**config.mk**
```make
export PLATFORM = asap7
export DESIGN_NAME = core_cyc_ctl_flat
export DESIGN_NICKNAME = d
export VERILOG_FILES = /design/src/rtl/core_cyc_ctl_if.sv /design/src/rtl/core_cyc_ctl.sv /design/src/flat_wrapper.sv
export SDC_FILE = /design/constraint.sdc
export NUM_CORES = 1
export LEC_CHECK = 0
export BUFFER_PORTS_ARGS = -buffer_cell BUFx2_ASAP7_75t_R
export CORE_MARGIN = 2
export CORE_UTILIZATION = 49
export CORNER = TC
export CTS_CLUSTER_DIAMETER = 50
export DETAILED_ROUTE_END_ITERATION = 8
export GPL_TIMING_DRIVEN = 0
export PLACE_DENSITY = 0.75
export SLEW_MARGIN = 20
export SYNTH_ARGS = -nofsm -noshare
export SYNTH_HDL_FRONTEND = slang
export SYNTH_SLANG_ARGS = --single-unit
```
**constraint.sdc**
```tcl
# times in ps, capacitances in fF
create_clock -name clk -period 250 [get_ports clk]
set_clock_uncertainty 20 [all_clocks]
set_input_delay 25 -clock clk [delete_from_list [all_inputs] [get_ports clk]]
set_output_delay 25 -clock clk [all_outputs]
set_load 5 [all_outputs]
```
**src/rtl/core_cyc_ctl_if.sv**
```systemverilog
// Memory-cycle controller bus: requester handshakes,
// ownership/busy status and timing pulses.
interface core_cyc_ctl_if;
    logic req0;
    logic req1;
    logic wr0;
    logic wr1;
    logic inhibit;
    logic ack0;
    logic ack1;
    logic busy;
    logic rd_p;
    logic strb_p;
    logic rs_p;
    logic wr_p;
    logic done_p;

    modport master (
        output req0, req1, wr0, wr1, inhibit,
        input  ack0, ack1, busy,
        input  rd_p, strb_p, rs_p, wr_p, done_p
    );

    modport slave (
        input  req0, req1, wr0, wr1, inhibit,
        output ack0, ack1, busy,
        output rd_p, strb_p, rs_p, wr_p, done_p
    );
endinterface

```
**src/rtl/core_cyc_ctl.sv**
```systemverilog
// Two-requester memory-cycle controller: round-robin grant,
// then a fixed 151-clock timing sequence of one-clock pulses.
module core_cyc_ctl (
    input  logic           clk,
    input  logic           reset,
    core_cyc_ctl_if.slave  bus
);
    typedef enum logic {IDLE, CYC} state_t;

    localparam logic [7:0] T_RD   = 8'd0;
    localparam logic [7:0] T_WACC = 8'd1;
    localparam logic [7:0] T_STRB = 8'd40;
    localparam logic [7:0] T_RS   = 8'd41;
    localparam logic [7:0] T_WR   = 8'd100;
    localparam logic [7:0] T_DONE = 8'd150;

    state_t     state_q, state_d;
    logic [7:0] cnt_q, cnt_d;
    logic       sel_q, sel_d;
    logic       wl_q, wl_d;
    logic       last_q, last_d;
    logic       gnt;

    // State register; last=1 so req0 wins the first contested grant
    always_ff @(posedge clk or posedge reset) begin
        if (reset) begin
            state_q <= IDLE;
            cnt_q   <= 8'd0;
            sel_q   <= 1'b0;
            wl_q    <= 1'b0;
            last_q  <= 1'b1;
        end else begin
            state_q <= state_d;
            cnt_q   <= cnt_d;
            sel_q   <= sel_d;
            wl_q    <= wl_d;
            last_q  <= last_d;
        end
    end

    // Next state: arbitrate in IDLE, count through the cycle in CYC
    always_comb begin
        state_d = state_q;
        cnt_d   = cnt_q;
        sel_d   = sel_q;
        wl_d    = wl_q;
        last_d  = last_q;
        gnt     = 1'b0;
        unique case (state_q)
            IDLE: begin
                if (!bus.inhibit && (bus.req0 || bus.req1)) begin
                    if (bus.req0 && bus.req1) gnt = ~last_q;
                    else                      gnt = bus.req1;
                    state_d = CYC;
                    cnt_d   = 8'd0;
                    sel_d   = gnt;
                    wl_d    = gnt ? bus.wr1 : bus.wr0;
                    last_d  = gnt;
                end
            end
            CYC: begin
                if (cnt_q == T_DONE) begin
                    state_d = IDLE;
                    cnt_d   = 8'd0;
                end else begin
                    cnt_d = cnt_q + 8'd1;
                end
            end
        endcase
    end

    // Outputs decoded purely from registered state
    always_comb begin
        bus.busy   = (state_q == CYC);
        bus.ack0   = (state_q == CYC) && !sel_q;
        bus.ack1   = (state_q == CYC) &&  sel_q;
        bus.rd_p   = (state_q == CYC) && (cnt_q == T_RD);
        bus.strb_p = (state_q == CYC) && !wl_q && (cnt_q == T_STRB);
        bus.rs_p   = (state_q == CYC) &&
                     (wl_q ? (cnt_q == T_WACC) : (cnt_q == T_RS));
        bus.wr_p   = (state_q == CYC) && (cnt_q == T_WR);
        bus.done_p = (state_q == CYC) && (cnt_q == T_DONE);
    end
endmodule

```
**src/flat_wrapper.sv**
```systemverilog
// flat-port wrapper written by rule: the top's interface ports become plain ports
module core_cyc_ctl_flat 
  (clk, reset, bus_req0, bus_req1, bus_wr0, bus_wr1, bus_inhibit, bus_ack0, bus_ack1, bus_busy, bus_rd_p, bus_strb_p, bus_rs_p, bus_wr_p, bus_done_p);
  core_cyc_ctl_if bus_i ();
  input  logic clk;
  input  logic reset;
  input wire logic [$bits(bus_i.req0)-1:0] bus_req0;
  input wire logic [$bits(bus_i.req1)-1:0] bus_req1;
  input wire logic [$bits(bus_i.wr0)-1:0] bus_wr0;
  input wire logic [$bits(bus_i.wr1)-1:0] bus_wr1;
  input wire logic [$bits(bus_i.inhibit)-1:0] bus_inhibit;
  output wire logic [$bits(bus_i.ack0)-1:0] bus_ack0;
  output wire logic [$bits(bus_i.ack1)-1:0] bus_ack1;
  output wire logic [$bits(bus_i.busy)-1:0] bus_busy;
  output wire logic [$bits(bus_i.rd_p)-1:0] bus_rd_p;
  output wire logic [$bits(bus_i.strb_p)-1:0] bus_strb_p;
  output wire logic [$bits(bus_i.rs_p)-1:0] bus_rs_p;
  output wire logic [$bits(bus_i.wr_p)-1:0] bus_wr_p;
  output wire logic [$bits(bus_i.done_p)-1:0] bus_done_p;
  assign bus_i.req0 = bus_req0;
  assign bus_i.req1 = bus_req1;
  assign bus_i.wr0 = bus_wr0;
  assign bus_i.wr1 = bus_wr1;
  assign bus_i.inhibit = bus_inhibit;
  assign bus_ack0 = bus_i.ack0;
  assign bus_ack1 = bus_i.ack1;
  assign bus_busy = bus_i.busy;
  assign bus_rd_p = bus_i.rd_p;
  assign bus_strb_p = bus_i.strb_p;
  assign bus_rs_p = bus_i.rs_p;
  assign bus_wr_p = bus_i.wr_p;
  assign bus_done_p = bus_i.done_p;
  core_cyc_ctl u_core (.clk(clk), .reset(reset), .bus(bus_i));
endmodule
```
# After elaboration in Yosys (flattened, before gate mapping)
# Index checks and enable logic that the tools add are counted.
# totals
input_bits	7
register_bits	12
# classes
add_sub_neg	1
mux	11
bitwise	2
n_reduce_logical	16
n_eq_ne	6
# ops
op	n
8-bit by 6-bit equality test with 1-bit output (second input constant)	2
8-bit 2-to-1 mux	2
8-bit one-hot mux with 2 select lines	1
1-bit logical AND	10
8-bit by 1-bit adder with 8-bit output (second input constant)	1
8-bit by 1-bit equality test with 1-bit output (second input constant)	1
8-bit by 7-bit equality test with 1-bit output (second input constant)	1
8-bit equality test (second input constant)	1
8-bit logical NOT	1
1-bit 2-to-1 mux	7
1-bit logical NOT	3
2-bit by 1-bit inequality test with 1-bit output (second input constant)	1
1-bit inverter	2
1-bit one-hot mux with 2 select lines	1
2-bit AND reduction	1
1-bit logical OR	1

# Depth between registers and ports, before layout
# Gate-level depths: netlist of the first run.
# logic_depth
word_depth	5
ltp_mapped	5

# Worst setup path after synthesis of the first run
# Ideal clock, no wire load.
# synth_path
path_kind	register to output
startpoint	register u_core.state_q (netlist: u_core.bus.busy)
endpoint	output bus_strb_p
setup_slack_ps	-25.5
stages_incl_launch_ff	6
arrival_ps	230.5
cell_sequence	DFFASRHQNx1 -> BUFx6f -> INVx2 -> AND3x1 -> AND4x2 -> AND5x1
# synth_via
elab_chain_len	2
# synth_lines
element	line_no	rtl
start, declared	core_cyc_ctl.sv:17	state_t state_q, state_d;
start signal, assigned	core_cyc_ctl.sv:33	state_q <= state_d;
1-bit logical AND (2 in a row)	core_cyc_ctl.sv:78	bus.strb_p = (state_q == CYC) && !wl_q && (cnt_q == T_STRB);
end, declared	flat_wrapper.sv:16	output wire logic [$bits(bus_i.strb_p)-1:0] bus_strb_p;
# Every way passes these cells.

# Worst setup path in the final report of the first run
# Ends and elaborated chain as after synthesis.

==> results of run 1 <==
## through the flow
step | TNS (ps) | hold slack [ps] | area, sq um | power (mW) | util, %
5_1_grt | -383 | 2.92 | 16.3 | 0.0849 | 74.6
3_5_place_dp | -109 | 32.0 | 14.2 | 0.0534 | 64.9
3_3_place_gp | -99.9 | 31.4 | 14.2 | 0.0533 | 64.9
4_1_cts | -263 | 2.06 | 15.5 | 0.0824 | 71.0
6_report | -322 | 1.25 | 16.3 | 0.0827 | 74.6
2_1_floorplan | -25.1 | 9.20 | 12.1 | 0.0508 | -
## synth_stat cells
cell type / n
OR2x2: 2
DFFASRHQNx1: 12
OR3x1: 5
OR5x1: 1
NOR3x1: 2
NAND2x1: 4
OR4x1: 3
AND2x2: 4
INVx1: 11
OA21x2: 3
AND4x2: 2
XNOR2x2: 1
AND3x1: 4
AND4x1: 1
NOR2x1: 7
OA211x2: 3
BUFx6f: 1
AO22x1: 1
TIEHIx1: 1
INVx2: 1
AO221x1: 1
AND5x1: 2
OAI21x1: 6
AO21x1: 7
BUFx3: 2
## state kept, by name, indices dropped and copies added (netlist names)
name,flops
u_core.bus.busy,1
u_core.cnt_q,8
u_core.last_q,1
u_core.sel_q,1
u_core.wl_q,1
## power groups by stage
stage | Clock [mW] | Combinational (mW) | Sequential (mW)
5_1_grt | 0.0320 | 0.00741 | 0.0454
3_3_place_gp | 0 | 0.00651 | 0.0468
2_1_floorplan | 0 | 0.00413 | 0.0467
4_1_cts | 0.0301 | 0.00685 | 0.0455
3_5_place_dp | 0 | 0.00659 | 0.0468
6_report | 0.0303 | 0.00699 | 0.0455
## worst max-delay path by stage
stage                                from               to  slack [ps]
after detailed placement  u_core.bus.busy       bus_strb_p         -27
final                     u_core.bus.busy       bus_strb_p         -53
after global routing      u_core.bus.busy         bus_wr_p         -59
after global placement    u_core.bus.busy       bus_strb_p         -26
after floorplan           u_core.cnt_q[1]  u_core.cnt_q[6]          -9
after CTS                 u_core.bus.busy       bus_strb_p         -54
## tightest hold or removal path, stage by stage
cell and delay [ps]:
BUFx2 15, BUFx2 17, INVx1 42
## cell type report
type | instances | area, sq um | share of cell area (%)
buffer | 3 | 0.321 | 1.97
clock buffer | 3 | 0.219 | 1.34
inverter | 12 | 0.583 | 3.58
multi-input combinational | 59 | 6.23 | 38.3
sequential | 12 | 4.55 | 28.0
tap | 34 | 0.991 | 6.09
tie | 12 | 0.525 | 3.23
timing repair buffer | 30 | 2.86 | 17.6
## layer usage
layer | vias up | share of wire (%) | track usage (%)
M7 | - | 0 | 0
M6 | 0 | 0 | 0
M5 | 0 | 4.6 | 1.75
M4 | 10 | 9.6 | 2.15
M3 | 47 | 49 | 7.52
M2 | 557 | 36 | 7.71
M1 | 380 | - | -
## cells in the final DEF, fill, tap and decap left out, types with 2 or more instances in the layout
master and count:
NAND2x1 3, DFFASRHQNx1 12, OA211x2 3, OR4x1 3, AND4x2 2, NOR2x1 7, OR2x2 2, OR3x1 5
AND3x1 4, BUFx2 11, OAI21x1 6, TIEHIx1 12, NOR3x1 2, AND2x2 4, INVx1 11, BUFx3 18
OA21x2 3, AO21x1 7, BUFx6f 7
## timing repair
| item | 4_1_cts | 5_1_grt |
|---|---|---|
| endpoints found under the setup margin | 6 | 10 |
| hold endpoints to repair | 12 | 0 |
| gates resized for setup | 10 | 7 |
| hold buffers | 1 | 0 |
| pin swaps | 9 | 3 |
| setup buffers | 9 | 6 |
## logic make-up after synthesis
| family | share of synthesized area (%) |
|---|---|
| simple gates | 31.3 |
| compound gates | 19.6 |
| buf+inv | 7.52 |
| flops | 39.7 |
| xor+xnor | 1.40 |
| other cells | 0.382 |
==> results.md, run 1 <==
* DR vias/cell at roughly 6
* Synth top area share at 39.7%
* Synth cell types at 25
* Largest net degree at the start of global routing at 13
* I/O Buffers at 14
* Final ANT Viol Nets at 0
* Synth Cell Area at 11.4 sq um
* First-pass GRT wire length at 391 um
* Ys Warns at 1
* Setup slack after layout at -53.4 ps
* Clk slew on worst S/H paths at 22 ps
* Stages on worst setup path at 6
* Max Cap Viol at 0
* Sum of buffers and inverters on the critical path at 3
* CP Data Required Time at 205 ps
* Outcome: finished, violations left
* Slew headroom at 67.1%
* Violated checks: negative setup slack
* Ports at 15
* Final Max Tran Viols at 0
* CP max stage cell: DFFASRHQNx1
* WL M3 at approximately 130 um
* Die Y-Extent at 8.83 um
* Yosys top cell by area: DFFASRHQNx1
* # diodes at 0
* Routed WL at 261 um
* Starting DRT DRC Count at 0
* Setup violators final at 10
* Total grt overflow at 0
* Die Span X at 8.83 um
* Non-filler cells, final at about 170
* Post-layout nets at 140
* NetSw at between 0.02 and 0.025 mW
* Drt pass-1 iters at 1
* Length of routed M4 wiring at 25 um
* Crit-path max FO at 2
* Worst-Skew Late Latency at 40 ps
* Critical path's largest stage delay at 63 ps
* Endpoints failing hold at 0
* CTS tree: done
* GRT Util Overall at 3.91%
* Sink Count at 12
* GP Congestion at 0.515
* DR vias at 994
* #FFs+latches synth at 12
* Ratio of cells with drive above 1 in the final layout at 41.2%
* RSZ-0062 raised after global routing: true
* Cells after Synth at 87
* Crit path top cell by count: BUFx6f
* CTS root buffer: BUFx2
* Clock tree buffer depth at 2
* HP Class: in2async
* Worst slew pin tran at ~110 ps
* Critical path endpoint category: primary output
* Pre-CTS WS at -27.4 ps
* Sw Ratio at 27.5%
* Peak VDD IR at approximately 2.2 mV
* Synth area leaders: DFFASRHQNx1 40%, OAI21x1 6.1%, AO21x1 5.4%
* CP Launch Type: flip-flop
* Worst R2R Setup Slack at -24 ps
* Register share of total power at 54.9%
* HPWL after DPL at 175 um
* Max Fclk at around 3.3 GHz
* WL/cell at approximately 1.6 um
* Cell Chain, Critical Path: BUFx6f -> INVx5 -> AND3x1 -> AND4x2 -> AND5x2 -> BUFx6f
* Syn_area_per_cell at 0.132 sq um
* Layout area overhead at 42.2%
* Int Pwr at around 0.06 mW
* H-Tree Depth at 1
* Clock power share at 36.6%
* Inst Count DP at 146
* Fillers at 117
* Power per Cell Area at around 5100 nW/um^2
* Initial core utilization at 52.5%
* Reg2Reg Depth at 8
* Die ar. at 78.0 sq um
* Period utilization at 121%
* Sequential area share after synthesis at 39.7%
* Vias in the first global route at 889
* Fin crit period at 303 ps
* Worst path arrival time at between 200 and 300 ps
* Drc violations at 0
* Leakage at 17.5 nW
* R2r startpoint: u_core.bus.busy
* Combinational share of power at 8.4%
* Delay-heaviest family, CP: simple AND/OR/NAND/NOR gates
* Length of routed wiring on M2 at 94 um
* Kind of critical path: reg2out
* CTS buffer count at 3
* FP Rows at 17
* Reg2reg end: u_core.cnt_q[4]
* Total core area at 21.8 sq um
(Power assumes the default switching activity.)
==> run 2: changes to the inputs <==
--- a/config.mk
+++ b/config.mk
@@ -5,14 +5,12 @@
 export SDC_FILE = /design/constraint.sdc
 export NUM_CORES = 1
 export LEC_CHECK = 0
-export BUFFER_PORTS_ARGS = -buffer_cell BUFx2_ASAP7_75t_R
+export BUFFER_PORTS_ARGS = -buffer_cell BUFx4_ASAP7_75t_R
 export CORE_MARGIN = 2
-export CORE_UTILIZATION = 49
+export CORE_UTILIZATION = 40
 export CORNER = TC
 export CTS_CLUSTER_DIAMETER = 50
 export DETAILED_ROUTE_END_ITERATION = 8
-export GPL_TIMING_DRIVEN = 0
-export PLACE_DENSITY = 0.75
 export SLEW_MARGIN = 20
 export SYNTH_ARGS = -nofsm -noshare
 export SYNTH_HDL_FRONTEND = slang
==> run 2 against run 1 <==
  * The run still ends with negative setup slack unresolved
  * Maximum frequency increased by 2.5%
  * First-iteration DRC count increased by 28
  * Die area increased by 12%
  * Routed wire length decreased by 0.77%
  * Worst hold slack improved by 8.0 ps
  * Total power increased by 1.3%
  * Combinational power increased by 24%
  * Clock power about the same
  * Critical endpoint is now bus_wr_p
  * Largest cell class unchanged
==> results.md, run 2 (same netlist as run 1, synthesis figures left out) <==
* CP max stage cell: DFFASRHQNx1
* Stages on worst setup path at 5
* Ratio of cells with drive above 1 in the final layout at between 40% and 50%
* CP Launch Type: flip-flop
* Sum of buffers and inverters on the critical path at 2
* Violated checks: negative setup slack
* Max Cap Viol at 0
* Largest net degree at the start of global routing at 13
* Post-layout instance area at 17.4 sq um
* CTS root buffer: BUFx2
* Placement-stage cell area at 15.9 sq um
* Worst slew pin tran at 107 ps
* Critical path's largest stage delay at 76 ps
* Clock tree buffer depth at 2
* Setup violators final at 9
* Leakage at 19.7 nW
* Total grt overflow at 0
* Largest register FFs at 8
* Reg2Reg Depth at 6
* Max Fclk at 3.38 GHz
* FP Rows at 19
* Commonest cells after routing, fill and taps aside: 23 x BUFx3, 12 x DFFASRHQNx1, 12 x TIEHIx1, 11 x INVx1, 8 x BUFx6f
* Reg2reg end: u_core.cnt_q[4]
* DR vias at 960
* Period utilization at 118%
* Kind of critical path: reg2out
* Fin crit period at slightly below 300 ps
* Drt pass-1 iters at 4
* Die ar. at 87.4 sq um
* Post-layout nets at between 100 and 150
* Layout area overhead at 52.1%
* Final Max Tran Viols at 0
* Worst R2R Setup Slack at -16 ps
* R2r startpoint: u_core.cnt_q[3]
* Critical path endpoint category: primary output
* CTS buffer count at 3
* # diodes at 0
* Power per Cell Area at 4810 nW/um^2
* TNS Setup at -227 ps
* Initial core utilization at 42.2%
* Ports at 15
* Commonest non-fill, non-tap cell in the layout: BUFx3
* Outcome: finished, violations left
* Peak VDD IR at between 2 and 2.5 mV
* Starting DRT DRC Count at 28
* RSZ-0062 raised after global routing: true
* Sink Count at 12
* Worst path arrival time at roughly 250 ps
* Endpoints failing hold at 0
* WL/cell at 1.48 um
* Final ANT Viol Nets at 0
* First-pass GRT wire length at 449 um
* HPWL after DPL at 209 um
* Largest Register: u_core.cnt_q
* Total core area at ~27 sq um
* Crit path top cell by count: AND4x2
* HP Class: in2reg
* Die Y-Extent at 9.35 um
* Cell Chain, Critical Path: INVx5 -> AND3x4 -> AND4x2 -> AND4x2 -> BUFx6f
* Worst Setup SP: u_core.bus.busy
* H-Tree Depth at 1
* Inst Count DP at 165
* Worst-Skew Late Latency at 40 ps
* I/O Buffers at 14
* DR vias/cell at approximately 5.5
* Clk slew on worst S/H paths at between 20 and 25 ps
* Slew headroom at about 66%
* CP endpoint: bus_wr_p
* Drc violations at 0
* Routed WL at roughly 260 um
* Crit-path max FO at 2
* GP Congestion at between 0.5 and 0.6
* Setup slack after layout at -46.0 ps
* GRT Util Overall at 3.92%
* Vias in the first global route at 953
* Non-filler cells, final at 175
* CTS tree: done
* Die Span X at 9.35 um
* CP Data Required Time at ~210 ps
* Delay-heaviest family, CP: simple AND/OR/NAND/NOR gates
==> run 2: changes by cell type in the layout (fill, tap and decap cells not counted), sizes merged <==
cell / delta
BUF: +6
==> run 2: repair_timing <==
action	in CTS	in global routing
hold buffers	1	0
endpoints found under the setup margin	8	11
pin swaps	9	6
hold endpoints to repair	11	0
setup buffers	6	1
resized for setup	16	3
==> run 2: worst reg2reg max path: cells and delay by family (launching register included) <==
kind                   cells  stage delay, ps
flip-flops                 1              80
AND/OR/NAND/NOR            2              58
buffers and inverters      2              58
AO/OA/AOI/OAI              2              33
==> run 2: how the worst min path moves through the flow <==
stage | start | end | slack, ps | cells past startpoint
after floorplan | reset | u_core.bus.busy | 9 | 1
after global placement | reset | u_core.sel_q | 41 | 2
after detailed placement | reset | u_core.sel_q | 42 | 2
after CTS | bus_req1 | u_core.last_q | 8 | 4
after global routing | bus_req1 | u_core.sel_q | 8 | 4
final | bus_req1 | u_core.last_q | 9 | 4
==> run 2: final cells by class <==
type,count,area (sq um)
clock buffers,3,0.219
fillers,159,9.74
inverters,12,0.583
multi-input cells,59,6.46
flip-flops and latches,12,4.55
well taps,38,1.11
tie cells,12,0.525
repair buffers,39,3.97
==> run 2: where the power goes <==
part	internal, mW	total, mW	switching (mW)	leakage, nW
registers	0.0449	0.0451	0.000167	2.31
logic	0.00387	0.00869	0.00480	17.2
clock network	0.0124	0.0300	0.0176	0.205
total	0.0612	0.0838	0.0226	19.7
==> run 2: per-stage QoR <==
| step | util [%] | power, mW | hold slack (ps) | setup WS [ps] |
|---|---|---|---|---|
| floorplan | - | 0.0508 | 9.20 | -9.47 |
| global placement | 58.7 | 0.0548 | 41.4 | -16.8 |
| detailed placement | 58.7 | 0.0549 | 41.9 | -16.5 |
| CTS | 63.7 | 0.0846 | 8.34 | -46.9 |
| global route | 64.1 | 0.0875 | 8.11 | -53.1 |
| finish | 64.1 | 0.0838 | 9.24 | -46.0 |
==> run 2: per-layer routing <==
metal	routed length, um	global-route usage (%)	vias to the layer above
M6	0	0	0
M4	31	2.13	9
M3	123	7.56	49
M2	95	8.20	510
M7	0	0	-
M5	8	1.26	0
M1	-	-	392
